### src/rtl/imm_ctrl_pkg.sv
// imm_ctrl_pkg
//   Shared definitions for the immediate-instruction issue controller:
//   controller state encoding, ALU func codes, flag bit positions and
//   fixed datapath widths.
package imm_ctrl_pkg;

    localparam int DATA_W  = 32;
    localparam int IMM_W   = 16;
    localparam int RADDR_W = 5;
    localparam int FUNC_W  = 2;
    localparam int FLAGS_W = 4;

    typedef enum logic [2:0] {
        IDLE    = 3'd0,
        SETUP   = 3'd1,
        FIRE    = 3'd2,
        CAPTURE = 3'd3,
        WB      = 3'd4,
        ERR     = 3'd5
    } state_t;

    localparam logic [FUNC_W-1:0] FUNC_ADDI = 2'd0;
    localparam logic [FUNC_W-1:0] FUNC_NEGI = 2'd1;

    // Bit positions inside flags_q = {carry, sign, ovf, zero}
    localparam int CARRY = 3;
    localparam int SIGN  = 2;
    localparam int OVF   = 1;
    localparam int ZERO  = 0;

    function automatic logic func_is_legal(input logic [FUNC_W-1:0] f);
        return (f == FUNC_ADDI) || (f == FUNC_NEGI);
    endfunction

endpackage

### src/rtl/imm_issue_ctrl_if.sv
// imm_issue_ctrl_if
//   Bundles the decoder handshake, register-file ports and immediate-ALU
//   ports of the issue controller.
//   master : the controller (drives ready, ALU operands/enable, write port,
//            flags, done, err)
//   slave  : the surroundings (decoder, register file, immediate ALU)
interface imm_issue_ctrl_if;
    import imm_ctrl_pkg::*;

    // decoder handshake
    logic                 instr_valid;
    logic                 instr_ready;
    logic [RADDR_W-1:0]   instr_rs;
    logic [RADDR_W-1:0]   instr_rd;
    logic [FUNC_W-1:0]    instr_func;
    logic [IMM_W-1:0]     instr_imm;
    // register-file read (combinational)
    logic [RADDR_W-1:0]   rf_raddr;
    logic [DATA_W-1:0]    rf_rdata;
    // immediate ALU
    logic [DATA_W-1:0]    alu_inp1;
    logic [IMM_W-1:0]     alu_inp2;
    logic [FUNC_W-1:0]    alu_func;
    logic                 alu_ena;
    logic [DATA_W-1:0]    alu_res;
    logic                 alu_carry;
    logic                 alu_sign;
    logic                 alu_ovf;
    logic                 alu_zero;
    // register-file write
    logic                 rf_we;
    logic [RADDR_W-1:0]   rf_waddr;
    logic [DATA_W-1:0]    rf_wdata;
    // status
    logic [FLAGS_W-1:0]   flags_q;
    logic                 done;
    logic                 err;

    modport master (
        input  instr_valid, instr_rs, instr_rd, instr_func, instr_imm,
        input  rf_rdata,
        input  alu_res, alu_carry, alu_sign, alu_ovf, alu_zero,
        output instr_ready, rf_raddr,
        output alu_inp1, alu_inp2, alu_func, alu_ena,
        output rf_we, rf_waddr, rf_wdata,
        output flags_q, done, err
    );

    modport slave (
        output instr_valid, instr_rs, instr_rd, instr_func, instr_imm,
        output rf_rdata,
        output alu_res, alu_carry, alu_sign, alu_ovf, alu_zero,
        input  instr_ready, rf_raddr,
        input  alu_inp1, alu_inp2, alu_func, alu_ena,
        input  rf_we, rf_waddr, rf_wdata,
        input  flags_q, done, err
    );

endinterface

### src/rtl/imm_ctrl_fsm.sv
// imm_ctrl_fsm
//   State register and strobe decode for the immediate issue controller.
//   Ports:
//     clk, rst_n     clock, asynchronous active-low reset
//     instr_valid    decoder has an instruction
//     instr_func     func of the offered instruction (legality check)
//     wb_suppress    block the register-file write of the current instruction
//     instr_ready    high only in IDLE
//     accept         instr_valid & instr_ready
//     capture        high in CAPTURE; datapath latches result/flags
//     alu_ena, rf_we, done, err   registered strobes
module imm_ctrl_fsm
    import imm_ctrl_pkg::*;
(
    input  logic              clk,
    input  logic              rst_n,
    input  logic              instr_valid,
    input  logic [FUNC_W-1:0] instr_func,
    input  logic              wb_suppress,
    output logic              instr_ready,
    output logic              accept,
    output logic              capture,
    output logic              alu_ena,
    output logic              rf_we,
    output logic              done,
    output logic              err
);

    state_t state_q, state_d;
    logic   alu_ena_q, alu_ena_d;
    logic   rf_we_q, rf_we_d;
    logic   done_q, done_d;
    logic   err_q, err_d;

    always_comb begin
        state_d = state_q;
        accept  = 1'b0;
        case (state_q)
            IDLE: begin
                if (instr_valid) begin
                    accept  = 1'b1;
                    state_d = func_is_legal(instr_func) ? SETUP : ERR;
                end
            end
            SETUP:   state_d = FIRE;
            FIRE:    state_d = CAPTURE;
            CAPTURE: state_d = WB;
            WB:      state_d = IDLE;
            ERR:     state_d = IDLE;
            default: state_d = IDLE;
        endcase

        // Strobes are decoded from the next state so that they come out of
        // flops and are aligned with the state they belong to.
        alu_ena_d = (state_d == FIRE);
        rf_we_d   = (state_d == WB) && !wb_suppress;
        done_d    = (state_d == WB);
        err_d     = (state_d == ERR);
    end

    always_ff @(posedge clk or negedge rst_n) begin
        if (!rst_n) begin
            state_q   <= IDLE;
            alu_ena_q <= 1'b0;
            rf_we_q   <= 1'b0;
            done_q    <= 1'b0;
            err_q     <= 1'b0;
        end else begin
            state_q   <= state_d;
            alu_ena_q <= alu_ena_d;
            rf_we_q   <= rf_we_d;
            done_q    <= done_d;
            err_q     <= err_d;
        end
    end

    assign instr_ready = (state_q == IDLE);
    assign capture     = (state_q == CAPTURE);
    assign alu_ena     = alu_ena_q;
    assign rf_we       = rf_we_q;
    assign done        = done_q;
    assign err         = err_q;

endmodule

### src/rtl/imm_issue_ctrl.sv
// imm_issue_ctrl
//   Issues one decoded immediate instruction at a time to the immediate ALU:
//   reads the source register on accept, presents operands for a full cycle,
//   pulses alu_ena for one cycle, captures result and flags, then writes the
//   result back. Illegal func codes produce a one-cycle err pulse only.
//   Ports:
//     clk    system clock, rising edge
//     rst_n  asynchronous active-low reset
//     bus    imm_issue_ctrl_if.master (decoder, register file, ALU, status)
//   Build option:
//     IMM_R0_PROTECT_EN  when defined, a legal instruction targeting r0 runs
//                        normally (flags, done) but never asserts rf_we.
module imm_issue_ctrl
    import imm_ctrl_pkg::*;
(
    input  logic                  clk,
    input  logic                  rst_n,
    imm_issue_ctrl_if.master      bus
);

    logic                 instr_ready;
    logic                 accept;
    logic                 capture;
    logic                 alu_ena;
    logic                 rf_we;
    logic                 done;
    logic                 err;
    logic                 wb_suppress;

    logic [RADDR_W-1:0]   rd_q,    rd_d;
    logic [DATA_W-1:0]    op1_q,   op1_d;
    logic [IMM_W-1:0]     imm_q,   imm_d;
    logic [FUNC_W-1:0]    func_q,  func_d;
    logic [DATA_W-1:0]    res_q,   res_d;
    logic [FLAGS_W-1:0]   flags_q, flags_d;

    imm_ctrl_fsm u_fsm (
        .clk         (clk),
        .rst_n       (rst_n),
        .instr_valid (bus.instr_valid),
        .instr_func  (bus.instr_func),
        .wb_suppress (wb_suppress),
        .instr_ready (instr_ready),
        .accept      (accept),
        .capture     (capture),
        .alu_ena     (alu_ena),
        .rf_we       (rf_we),
        .done        (done),
        .err         (err)
    );

`ifdef IMM_R0_PROTECT_EN
    assign wb_suppress = (rd_q == '0);
`else
    assign wb_suppress = 1'b0;
`endif

    always_comb begin
        rd_d    = rd_q;
        op1_d   = op1_q;
        imm_d   = imm_q;
        func_d  = func_q;
        res_d   = res_q;
        flags_d = flags_q;

        // Only legal instructions load the operand registers: the ALU-facing
        // outputs and rf_waddr then keep their previous values through an
        // ERR cycle instead of showing the illegal instruction's fields.
        if (accept && func_is_legal(bus.instr_func)) begin
            rd_d   = bus.instr_rd;
            op1_d  = bus.rf_rdata;
            imm_d  = bus.instr_imm;
            func_d = bus.instr_func;
        end

        if (capture) begin
            res_d          = bus.alu_res;
            flags_d[CARRY] = bus.alu_carry;
            flags_d[SIGN]  = bus.alu_sign;
            flags_d[OVF]   = bus.alu_ovf;
            flags_d[ZERO]  = bus.alu_zero;
        end
    end

    always_ff @(posedge clk or negedge rst_n) begin
        if (!rst_n) begin
            rd_q    <= '0;
            op1_q   <= '0;
            imm_q   <= '0;
            func_q  <= '0;
            res_q   <= '0;
            flags_q <= '0;
        end else begin
            rd_q    <= rd_d;
            op1_q   <= op1_d;
            imm_q   <= imm_d;
            func_q  <= func_d;
            res_q   <= res_d;
            flags_q <= flags_d;
        end
    end

    assign bus.instr_ready = instr_ready;
    assign bus.rf_raddr    = bus.instr_rs;
    assign bus.alu_inp1    = op1_q;
    assign bus.alu_inp2    = imm_q;
    assign bus.alu_func    = func_q;
    assign bus.alu_ena     = alu_ena;
    assign bus.rf_we       = rf_we;
    assign bus.rf_waddr    = rd_q;
    assign bus.rf_wdata    = res_q;
    assign bus.flags_q     = flags_q;
    assign bus.done        = done;
    assign bus.err         = err;

endmodule

### src/flat_wrapper.sv
// flat-port wrapper written by rule: the top's interface ports become plain ports
module imm_issue_ctrl_flat import imm_ctrl_pkg::*;
  (clk, rst_n, bus_instr_valid, bus_instr_rs, bus_instr_rd, bus_instr_func, bus_instr_imm, bus_rf_rdata, bus_alu_res, bus_alu_carry, bus_alu_sign, bus_alu_ovf, bus_alu_zero, bus_instr_ready, bus_rf_raddr, bus_alu_inp1, bus_alu_inp2, bus_alu_func, bus_alu_ena, bus_rf_we, bus_rf_waddr, bus_rf_wdata, bus_flags_q, bus_done, bus_err);
  imm_issue_ctrl_if bus_i ();
  input  logic clk;
  input  logic rst_n;
  input wire logic [$bits(bus_i.instr_valid)-1:0] bus_instr_valid;
  input wire logic [$bits(bus_i.instr_rs)-1:0] bus_instr_rs;
  input wire logic [$bits(bus_i.instr_rd)-1:0] bus_instr_rd;
  input wire logic [$bits(bus_i.instr_func)-1:0] bus_instr_func;
  input wire logic [$bits(bus_i.instr_imm)-1:0] bus_instr_imm;
  input wire logic [$bits(bus_i.rf_rdata)-1:0] bus_rf_rdata;
  input wire logic [$bits(bus_i.alu_res)-1:0] bus_alu_res;
  input wire logic [$bits(bus_i.alu_carry)-1:0] bus_alu_carry;
  input wire logic [$bits(bus_i.alu_sign)-1:0] bus_alu_sign;
  input wire logic [$bits(bus_i.alu_ovf)-1:0] bus_alu_ovf;
  input wire logic [$bits(bus_i.alu_zero)-1:0] bus_alu_zero;
  output wire logic [$bits(bus_i.instr_ready)-1:0] bus_instr_ready;
  output wire logic [$bits(bus_i.rf_raddr)-1:0] bus_rf_raddr;
  output wire logic [$bits(bus_i.alu_inp1)-1:0] bus_alu_inp1;
  output wire logic [$bits(bus_i.alu_inp2)-1:0] bus_alu_inp2;
  output wire logic [$bits(bus_i.alu_func)-1:0] bus_alu_func;
  output wire logic [$bits(bus_i.alu_ena)-1:0] bus_alu_ena;
  output wire logic [$bits(bus_i.rf_we)-1:0] bus_rf_we;
  output wire logic [$bits(bus_i.rf_waddr)-1:0] bus_rf_waddr;
  output wire logic [$bits(bus_i.rf_wdata)-1:0] bus_rf_wdata;
  output wire logic [$bits(bus_i.flags_q)-1:0] bus_flags_q;
  output wire logic [$bits(bus_i.done)-1:0] bus_done;
  output wire logic [$bits(bus_i.err)-1:0] bus_err;
  assign bus_i.instr_valid = bus_instr_valid;
  assign bus_i.instr_rs = bus_instr_rs;
  assign bus_i.instr_rd = bus_instr_rd;
  assign bus_i.instr_func = bus_instr_func;
  assign bus_i.instr_imm = bus_instr_imm;
  assign bus_i.rf_rdata = bus_rf_rdata;
  assign bus_i.alu_res = bus_alu_res;
  assign bus_i.alu_carry = bus_alu_carry;
  assign bus_i.alu_sign = bus_alu_sign;
  assign bus_i.alu_ovf = bus_alu_ovf;
  assign bus_i.alu_zero = bus_alu_zero;
  assign bus_instr_ready = bus_i.instr_ready;
  assign bus_rf_raddr = bus_i.rf_raddr;
  assign bus_alu_inp1 = bus_i.alu_inp1;
  assign bus_alu_inp2 = bus_i.alu_inp2;
  assign bus_alu_func = bus_i.alu_func;
  assign bus_alu_ena = bus_i.alu_ena;
  assign bus_rf_we = bus_i.rf_we;
  assign bus_rf_waddr = bus_i.rf_waddr;
  assign bus_rf_wdata = bus_i.rf_wdata;
  assign bus_flags_q = bus_i.flags_q;
  assign bus_done = bus_i.done;
  assign bus_err = bus_i.err;
  imm_issue_ctrl u_core (.clk(clk), .rst_n(rst_n), .bus(bus_i));
endmodule
### config.mk
export PLATFORM = ihp-sg13g2
export DESIGN_NAME = imm_issue_ctrl_flat
export DESIGN_NICKNAME = d
export VERILOG_FILES = /design/src/rtl/imm_ctrl_pkg.sv /design/src/rtl/imm_issue_ctrl_if.sv /design/src/rtl/imm_ctrl_fsm.sv /design/src/rtl/imm_issue_ctrl.sv /design/src/flat_wrapper.sv
export SDC_FILE = /design/constraint.sdc
export NUM_CORES = 1
export LEC_CHECK = 0
export ABC_AREA = 1
export BUFFER_PORTS_ARGS = -buffer_cell sg13g2_buf_2
export CAP_MARGIN = 10
export CORE_MARGIN = 20
export CORE_UTILIZATION = 30
export CTS_CLUSTER_DIAMETER = 200
export DETAILED_ROUTE_END_ITERATION = 8
export SYNTH_ARGS = -nofsm -noshare
export SYNTH_HDL_FRONTEND = slang
export SYNTH_SLANG_ARGS = --single-unit
### constraint.sdc
create_clock -name clk -period 1.2 [get_ports clk]
set_input_delay 0.06 -clock clk [delete_from_list [all_inputs] [get_ports clk]]
set_output_delay 0.06 -clock clk [all_outputs]
set_load 0.01 [all_outputs]
======== Yosys cells after proc, flatten, opt, wreduce, memory -nomap -nowiden ========
Index checks and enable logic that the tools add are counted.
storage, ports and cells
  output and inout bits ................... 101
  memory bits (read-only) ................. 0
  bits in latches ......................... 0
  memory bits (writable) .................. 0
  logic and storage cells ................. 26
  bits in registers ....................... 97
  memories ................................ 0
operators by class
  bitwise logic cells ..................... 0
  divide/modulo/power cells ............... 0
  muxes and demuxes ....................... 5
  shifts and indexed selects .............. 0
  multipliers ............................. 0
  $add $sub $neg .......................... 0
  order comparisons ....................... 0
  eq/ne operators ......................... 7
  reduce and logical (&&, ||, !) cells .... 4
operator list
  kind                                                                   number
  3-bit one-hot mux with 4 select lines                                  1
  3-bit by 2-bit equality test with 1-bit output, second input constant  3
  3-bit equality test, second input constant                             2
  3-bit two-way mux                                                      2
  3-bit by 1-bit equality test with 1-bit output, second input constant  1
  3-bit zero test                                                        1
  2-bit by 1-bit equality test with 1-bit output, second input constant  1
  2-bit zero test                                                        1
  1-bit two-way mux                                                      2
  1-bit logical AND                                                      1
  1-bit logical OR                                                       1

======== Longest topological paths before layout ========
Gate-level depths: netlist (run 1).
  depth in word-level cells ............... 6
  mapped depth ............................ 6
  mapped depth without buffers ............ 4

======== Modules after synthesis ========
From an unflattened synthesis (run 1), not the netlist that was laid out.
second synthesis, totals
  cell total of the unflattened synthesis .. 419
  area, all modules ....................... 7872.7 µm²
by module, submodules not included
  module          times used  cells an instance  area an instance (µm²)
  imm_issue_ctrl  1           395                7395.5
  imm_ctrl_fsm    1           24                 477.2

======== Worst setup path before layout (run 1) ========
OpenSTA, ideal clock, no wires.
  kind .................................... flip-flop to flip-flop
  start ................................... register u_core.u_fsm.state_q[0]
  end ..................................... register u_core.op1_q[0], in the netlist u_core.bus.alu_inp1[0]
  buffers on the path ..................... 2
  cell stages (with the launch flop) ...... 6
  arrival time ............................ 637 ps
  setup slack ............................. 444 ps
  cell sequence ........................... dfrbpq_1 nor3_2 buf_4 buf_8 nand4_1 nand2_1
between the ends
  longest elaborated chain between the ends .. 3
RTL lines
  item                    line                  RTL
  from (decl)             imm_ctrl_fsm.sv:29    state_t state_q, state_d;
  from (signal assigned)  imm_ctrl_fsm.sv:69    state_q <= state_d;
  3-bit zero test         imm_ctrl_fsm.sv:38    case (state_q)
  1-bit two-way mux       imm_ctrl_fsm.sv:38
  1-bit logical AND       imm_issue_ctrl.sv:69  if (accept && func_is_legal(bus.instr_func)) begin
  to (signal assigned)    imm_issue_ctrl.sv:95  op1_q <= op1_d;
  to (decl)               imm_issue_ctrl.sv:31  logic [DATA_W-1:0] op1_q, op1_d;
Every way passes these cells.
A chain may end at the register's enable or synchronous reset.

======== Final worst setup path (run 1) ========
  start ................................... register u_core.u_fsm.state_q[1]
  end ..................................... output port bus_instr_ready
between the ends
  longest elaborated chain between the ends .. 1
RTL lines
  item             line                RTL
  3-bit zero test  imm_ctrl_fsm.sv:77  assign instr_ready = (state_q == IDLE);
  to (decl)        flat_wrapper.sv:18  output wire logic [$bits(bus_i.instr_ready)-1:0] bus_instr_ready;
Every way passes these cells.

==> impl_metrics.ini, run 1 <==
[floorplan]
dieHeight_um = 198
coreArea_mm2 = 0.0245
die_x_um = 198
start_util_pct = 30.7
die-area_mm2 = 0.0393
rows = 41
nWellTaps = 0
io_pins = 200

[synth]
netlist-cell-type-count = 15
synth_area_mm2 = 0.00750
synthCells = 422
synthSimpleGateAreaFrac_pct = 23.1
yosysMostFrequentCell = nand2_1
synth_warnings = 1
synth-compound-area-share_pct = 4.59
synth_seq_cells = 97
synth_xor_area_share_pct = 0
muxShareOfSynthArea_pct = 0
ys_seq_area_share_pct = 63.3
synth_top_area_share_pct = 63.3
ys_top_cells_by_area = dfrbpq_1, nand2_1, nand4_1
mappedNetlistNets = 521
synth_comb_area_leader = simple AND/OR/NAND/NOR gates
synthTopCellsByCount = nand2_1, dfrbpq_1, nand4_1
synth-main-ff-cell = dfrbpq_1
yosys.area.top_type = dfrbpq_1
syn_area_per_cell_um2 = 17.8

[setup_path]
reg2reg_to = u_core.bus.rf_wdata[27]
ff2ff_path_depth = 5
crit_fanout = 8
crit_type = reg -> out
startpoint_type = flip-flop
cp.arrival_ps = 1070
r2r_slack_ps = 160
crit_path_end_kind = output port
r2r-start = u_core.u_fsm.state_q[1]
worstPathRequired_ps = 1140

[timing]
fin_crit_ps = 1130
holdWs_ps = 49.1
worstMarginPinSlew_ps = 233
drv_fanout = 1
rsz0062_at_grt = no
hold_viol = 0
skew_ps = 4.75
setup_viol = 0
setup_ws_ps = 73.8
setup_tns_ps = 0
fmax_mhz = 888
maxSlewHeadroom_pct = 90.7
final.period_utilization_pct = 93.8
drv_slew = 0

[detailed_routing]
highest-signal-layer = Metal5
drt_wl_total_um = 21100
drc = 0
wire_per_inst_um = 27.5
route.metal4.wl_um = 706
drt_iter0_markers = 140
postRouteAntennaNets = 0
wl_metal2_um = 11200
via_per_inst = 5.37
first_pass_iters = 4
wl_metal3_um = 9200
vias = 4116

[outcome]
violations = fanout limit
status = finished, violations left

[placement]
place_ws_ps = 119
routabilityCongestion = 0.587
dpl.cell_count = 643
io_buffers = 189
dp_hpwl_um = 15400

[cells_and_area]
fin_cells = 766
drive_gt1_share_pct = 28.3
n_fill_cell = 1394
fin_nets = 852
area_growth_pct = 55.1
antennaDiodeCount = 0
seq_area_mm2 = 0.00475
post-route-util_pct = 47.5
multi_input_comb_area_mm2 = 0.00208

[min_path]
holdCritPathClass = in -> async

[global_routing]
track_usage_pct = 7.19
grt_pass1_wl_um = 31300
grt_max_degree = 17
grt_pass1_vias = 4339
antenna_found_initial = 0
gr-total-overflow = 0

[clock_network]
cts_tree = built
clockBufferDepth = 2
cts-root-buf = buf_8
cts_resized = 0
holdBufCountCts = 91
clock_latency_ps = 300
cts_buffers = 17
postCtsSetupBuffers = 0
clk_pin_slew_ps = 30
cts.sinks = 97
htree_levels = 4

[power_and_ir_drop]
p_leak_nw = 903
peakVddDrop_uv = 17200
power.density_mw_per_mm2 = 1150

[job]
max-cap-violations = 0
## worst max-delay path by stage
stage | startpoint | to | slack [ps]
global route | u_core.u_fsm.state_q[1] | bus_instr_ready | 3
detailed placement | u_core.u_fsm.state_q[1] | u_core.bus.rf_wdata[28] | 120
floorplan | u_core.u_fsm.state_q[0] | u_core.bus.alu_inp1[0] | 440
CTS | u_core.u_fsm.state_q[1] | bus_instr_ready | 80
global placement | u_core.u_fsm.state_q[1] | u_core.bus.rf_wdata[26] | 160
finish | u_core.u_fsm.state_q[1] | bus_instr_ready | 70
## final cells by class
| class | count | area share, % |
|---|---|---|
| sequential | 97 | 40.8 |
| timing repair buffer | 350 | 32.2 |
| multi-input combinational | 247 | 17.9 |
| clock buffer | 17 | 6.44 |
| inverter | 40 | 1.89 |
| clock inverter | 15 | 0.702 |
## critical path, cell delays in order (launching register included)
cell	delay, ps
dfrbpq_1	210
nor3_2	120
buf_1	190
buf_1	140
buf_2	110
## flip-flops by register name (all words and copies together), names as in the netlist
name,flops
u_core.bus.alu_inp2,16
u_core.u_fsm.err,1
u_core.bus.flags_q,4
u_core.u_fsm.done,1
u_core.bus.alu_func,2
u_core.bus.rf_wdata,32
u_core.u_fsm.state_q,3
u_core.bus.alu_inp1,32
u_core.u_fsm.alu_ena,1
u_core.bus.rf_waddr,5
## cells in the final DEF, fill, tap and decap left out
cell type and instances:
nand4_1 55, inv_1 54, nand2_1 148, inv_2 1, and2_1 1, nor2_1 2
o21ai_1 38, nor2_2 1, buf_1 63, nor3_2 1, buf_8 3, dfrbpq_1 97
buf_2 194, buf_16 16, nor2b_2 1, dlygate4sd3_1 91
## logic make-up (layout without fill, tap and decap cells)
family	count (synthesis)	after routing
flops	97	97
buf+inv	78	422
compound gates	38	38
simple gates	209	209
## power breakdown
part	internal (mW)	switching (mW)
Clock	2.03	0.992
Combinational	1.58	1.88
Sequential	6.42	0.522
## stage by stage
| step | total power, mW | instance area (um^2) |
|---|---|---|
| 2_1_floorplan | 8.59 | 7500 |
| 3_3_place_gp | 10.1 | 9320 |
| 3_5_place_dp | 10.3 | 9320 |
| 4_1_cts | 13.5 | 11600 |
| 5_1_grt | 14.1 | 11600 |
| 6_report | 13.4 | 11600 |
## metal layers
layer   track usage (%)  up-vias
Metal3             10.9      108
Metal5                0        -
Metal1                -     2122
Metal4            0.388        4
Metal2             18.3     1882
(Power assumes the default switching activity.)
==> run 2, diff against run 1 <==
Settings changed: CELL_PAD_IN_SITES_DETAIL_PLACEMENT set to 0, CELL_PAD_IN_SITES_GLOBAL_PLACEMENT set to 1, PLACE_DENSITY_LB_ADDON set to 0.1.
==> run 2 against run 1 <==
Effect of this change: the run still ends with fanout limit unresolved; setup slack improved by 24 ps; combinational power is 3% higher; sequential power about the same; first-iteration DRC count increased by 29%; flip-flop and latch count unchanged; core utilization rose by 0.30 points; final area up 0.62%; final cell count is 0.13% higher; clock power about the same; critical path depth rose by 1; die area did not move; routed wire length fell by 4.3%; critical endpoint unchanged; highest routed layer is now Metal4.
==> impl_metrics.ini, run 2 (synthesized netlist as in run 1, its figures left out) <==
[outcome]
status = finished, violations left
violations = fanout limit

[min_path]
hold_path_depth = 3
worstHoldStart = bus_instr_valid
holdCritPathClass = in -> reg
hold_end = u_core.bus.alu_inp2[7]

[timing]
setup_tns_ps = 0
skew_ps = 2.55
maxSlewHeadroom_pct = 90.9
fmax_mhz = 907
drv_fanout = 1
hold_viol = 0
final.period_utilization_pct = 91.9
setup_ws_ps = 97.5
fin_crit_ps = 1100
drv_slew = 0
rsz0062_at_grt = no
worstMarginPinSlew_ps = 228
setup_viol = 0

[clock_network]
htree_levels = 4
clock_latency_ps = 300
clockBufferDepth = 2
cts-root-buf = buf_8
cts_tree = built
clk_pin_slew_ps = 30
cts_buffers = 17
cts.sinks = 97

[setup_path]
ff2ff_path_depth = 5
crit_fanout = 6
reg2reg_to = u_core.u_fsm.state_q[2]
crit_path_end_kind = output port
crit_type = reg -> out
startpoint_type = flip-flop
worstPathRequired_ps = 1140
cp.arrival_ps = 1040
r2r_slack_ps = 160
r2r-start = u_core.u_fsm.state_q[1]

[detailed_routing]
first_pass_iters = 6
drt_wl_total_um = 20200
vias = 3974
wl_metal3_um = 9120
wire_per_inst_um = 26.3
via_per_inst = 5.18
drt_iter0_markers = 181
wl_metal2_um = 10800
postRouteAntennaNets = 0
drc = 0
route.metal4.wl_um = 269

[cells_and_area]
fin_nets = 853
n_fill_cell = 1423
area_growth_pct = 56.0
final_cell_mix = buf_2, nand2_1, dfrbpq_1
layout_commonest_cell = buf_2
antennaDiodeCount = 0
drive_gt1_share_pct = 30.1

[floorplan]
die_x_um = 198
rows = 41
die-area_mm2 = 0.0393
dieHeight_um = 198
coreArea_mm2 = 0.0245
nWellTaps = 0
io_pins = 200
start_util_pct = 30.7

[power_and_ir_drop]
p_leak_nw = 897
power.density_mw_per_mm2 = 1160
peakVddDrop_uv = 9050
power_mw = 13.5

[placement]
routabilityCongestion = 0.565
dp_hpwl_um = 15700
io_buffers = 189
place_ws_ps = 123

[global_routing]
grt_max_degree = 17
gr-total-overflow = 0
antenna_found_initial = 0
grt_pass1_vias = 4241
track_usage_pct = 6.88
grt_pass1_wl_um = 30000

[job]
max-cap-violations = 0
==> run 2: changes by cell type in the layout (fill, tap and decap cells not counted), sizes merged <==
cell  delta
buf      +1
==> run 2: timing repair <==
item                       4_1_cts  5_1_grt
pin swaps                        1        0
hold buffers                    91        0
setup endpoints to repair        1        2
setup buffers                    1        0
hold endpoints to repair        91        0
gates resized for setup          0        2
==> run 2: report_power, final <==
part / internal (mW) / switching, mW / total [mW]
Clock: 2.03 / 0.987 / 3.02
Combinational: 1.74 / 1.82 / 3.57
Sequential: 6.42 / 0.517 / 6.94
==> run 2: worst max-delay path, stage by stage, from the launching register on <==
cell,delay (ps)
dfrbpq_1,200
nor3_2,170
buf_8,120
buf_2,100
buf_1,80
buf_2,80
==> run 2: final cells by class <==
type / instances / area [um^2] / area share [%]
Timing Repair Buffer: 351 / 3820 / 32.7
Clock buffer: 17 / 749 / 6.40
Inverter: 40 / 220 / 1.88
Sequential cell: 97 / 4750 / 40.6
Clock inverter: 15 / 81.6 / 0.697
Multi-Input combinational cell: 247 / 2080 / 17.8
==> run 2: how the worst max path moves through the flow <==
| stage | start | to | cells after the start |
|---|---|---|---|
| after global routing | u_core.u_fsm.state_q[1] | bus_instr_ready | 5 |
| final | u_core.u_fsm.state_q[1] | bus_instr_ready | 5 |
| after global placement | u_core.u_fsm.state_q[0] | u_core.bus.alu_inp1[7] | 5 |
| after floorplan | u_core.u_fsm.state_q[0] | u_core.bus.alu_inp1[0] | 5 |
| after CTS | u_core.u_fsm.state_q[1] | bus_instr_ready | 5 |
| after detailed placement | u_core.u_fsm.state_q[0] | u_core.bus.alu_inp1[6] | 5 |
==> run 2: routing by layer <==
metal	global-route usage [%]	share of wire, %
Metal5	0	0
Metal4	0.0684	1.3
Metal3	10.9	45
Metal2	17.3	53
==> run 2: per-stage QoR <==
step                hold slack, ps  area (um^2)  cells  utilization, %
floorplan                      157         7500    422               -
global placement               120         9380    643            38.3
detailed placement             120         9380    643            38.3
CTS                           17.9        11700    767            47.8
global route                  32.6        11700    767            47.8
finish                        22.1        11700    767            47.8
==> run 3, diff against run 2 <==
Settings changed: SYNTH_HIERARCHICAL set to 1.
==> run 3 against run 2 <==
Effect of this change: clock skew is essentially flat; via count shrank 6.3%; the run still ends with fanout limit unresolved; critical path depth grew 4.
==> impl_metrics.ini, run 3 <==
[global_routing]
track_usage_pct = 6.67
gr-total-overflow = 0
grt_max_degree = 17
grt_pass1_vias = 4266
antenna_found_initial = 0
grt_pass1_wl_um = 30300

[cells_and_area]
multi_input_comb_area_mm2 = 0.00234
drive_gt1_share_pct = 43.8
area_growth_pct = 52.4
final_cell_mix = buf_2, nand2_2, dfrbpq_1
fin_nets = 849
antennaDiodeCount = 0
n_fill_cell = 1530
post-route-util_pct = 46.7
seq_area_mm2 = 0.00480
layout_commonest_cell = buf_2
fin_cells = 762
stdcell_area_mm2 = 0.0120

[timing]
rsz0062_at_grt = no
holdWs_ps = 120
fmax_mhz = 905
worstMarginPinSlew_ps = 235
setup_ws_ps = 95.2
maxSlewHeadroom_pct = 90.6
hold_viol = 0
skew_ps = 2.30
drv_slew = 0
fin_crit_ps = 1100
setup_tns_ps = 0
final.period_utilization_pct = 92.1
setup_viol = 0
drv_fanout = 1

[power_and_ir_drop]
p_seq_share_pct = 51.7
power.density_mw_per_mm2 = 1140
p_int_mw = 10.2
p_leak_nw = 956
switchingPower_mw = 3.36
p_comb_share_pct = 26.1
p_clk_share_pct = 22.2
power_mw = 13.6
power_switching_share_pct = 24.7
peakVddDrop_uv = 11100

[outcome]
status = finished, violations left
violations = fanout limit

[synth]
synth_warnings = 5
synthTopCellsByCount = nand2_2, dfrbpq_1, nand3_1
synth_seq_cells = 98
ys_top_cells_by_area = dfrbpq_1, nand2_2, nand3_1
yosysMostFrequentCell = nand2_2
synth-main-ff-cell = dfrbpq_1
synth_top_area_share_pct = 61.0
yosys.area.top_type = dfrbpq_1
ys_seq_area_share_pct = 61.0
synthCells = 419
synth_area_mm2 = 0.00787
netlist-cell-type-count = 17
mappedNetlistNets = 518
syn_area_per_cell_um2 = 18.8

[detailed_routing]
drc = 0
wl_metal2_um = 10800
drt_iter0_markers = 113
postRouteAntennaNets = 0
drt_wl_total_um = 20000
first_pass_iters = 4
wl_metal3_um = 9070
route.metal4.wl_um = 65
via_per_inst = 4.89
vias = 3724
wire_per_inst_um = 26.2

[placement]
io_buffers = 189
dp_hpwl_um = 15700
placedInstanceArea_mm2 = 0.00966
dpl.cell_count = 639
routabilityCongestion = 0.580
place_ws_ps = 42.8

[setup_path]
crit_fanout = 8
crit_path_cell_trace = nor2_2 > inv_2 > nor2_2 > nand2_2 > inv_1 > buf_4 > buf_2 > nand3_1 > nand2_2
worstPathRequired_ps = 1380
startpoint_type = flip-flop
cp.arrival_ps = 1290
crit_path_end_kind = flip-flop
cp_slowest_stage_delay_ps = 190
cp_slowest_cell = dfrbpq_1
crit_type = reg -> reg

[floorplan]
die_x_um = 202
nWellTaps = 0
coreArea_mm2 = 0.0257
io_pins = 200
start_util_pct = 30.7
dieHeight_um = 202
rows = 42
die-area_mm2 = 0.0408

[clock_network]
clock_latency_ps = 300
clockBufferDepth = 2
cts_buffers = 17
cts_tree = built
htree_levels = 4
cts-root-buf = buf_8
clk_pin_slew_ps = 30
cts.sinks = 98

[min_path]
holdCritPathClass = in -> out

[job]
max-cap-violations = 0
==> run 3: cell count changes after synthesis, moves of 6 or more <==
cell / change
nand3_1: +56
nand2_2: +100
buf_16: +6
nand4_1: -54
buf_4: -13
nand2_1: -100
==> run 3: worst paths after layout <==
path / depth (start not counted) / end / slack, ps / startpoint
worst max register to register: 9 / u_core/bus.rf_waddr[1] / 100 / u_core/u_fsm/state_q[1]
min in group asynchronous: 2 / u_core/bus.alu_inp1[13] / 130 / rst_n
worst min register to register: 2 / u_core/bus.rf_wdata[9] / 290 / u_core/bus.rf_wdata[9]
worst min-delay path: 0 / bus_rf_raddr[3] / 120 / bus_instr_rs[3]
worst max-delay path: 9 / u_core/bus.rf_waddr[1] / 100 / u_core/u_fsm/state_q[1]
max in group asynchronous: 4 / u_core/bus.alu_inp1[17] / 730 / rst_n
==> run 3: worst max-delay path: cells and delay by family (launching register included) <==
family | cells | cell delay [ps]
buffers and inverters | 4 | 430
flip-flops | 1 | 190
AND/OR/NAND/NOR | 5 | 360
==> run 3: what timing repair did <==
action                     CTS  global route
hold endpoints to repair    93             0
setup buffers                0             0
resized for setup            0             2
setup endpoints to repair    0             6
hold buffers                92             0
==> run 3: logic make-up (layout without fill, tap and decap cells) <==
family	count (synthesis)	after routing	synth area share [%]
other	1	1	0.0922
buffers and inverters	73	416	9.24
AO/OA/AOI/OAI	37	37	4.26
flip-flops	98	98	61.0
AND/OR/NAND/NOR	210	210	25.4
==> run 3: area by class of cell <==
cell class | count | area share [%]
sequential | 98 | 40.0
timing repair buffer | 342 | 31.5
inverter | 43 | 2.01
clock buffer | 17 | 6.25
clock inverter | 14 | 0.635
tie | 1 | 0.0605
multi-input combinational | 247 | 19.5
==> run 3: per-layer routing <==
layer | share of wire (%) | up-vias | track usage [%]
Metal1 | - | 2062 | -
Metal2 | 54 | 1648 | 16.2
Metal3 | 45 | 14 | 11.0
Metal4 | 0.33 | 0 | 0.0538
Metal5 | 0 | - | 0
==> run 3: power groups by stage <==
| stage | combinational, mW | clock [mW] | sequential (mW) |
|---|---|---|---|
| floorplan | 1.58 | 0 | 7.26 |
| global placement | 3.40 | 0 | 7.10 |
| detailed placement | 3.46 | 0 | 7.08 |
| CTS | 3.63 | 3.10 | 7.07 |
| global route | 3.97 | 3.22 | 7.17 |
| finish | 3.55 | 3.02 | 7.04 |
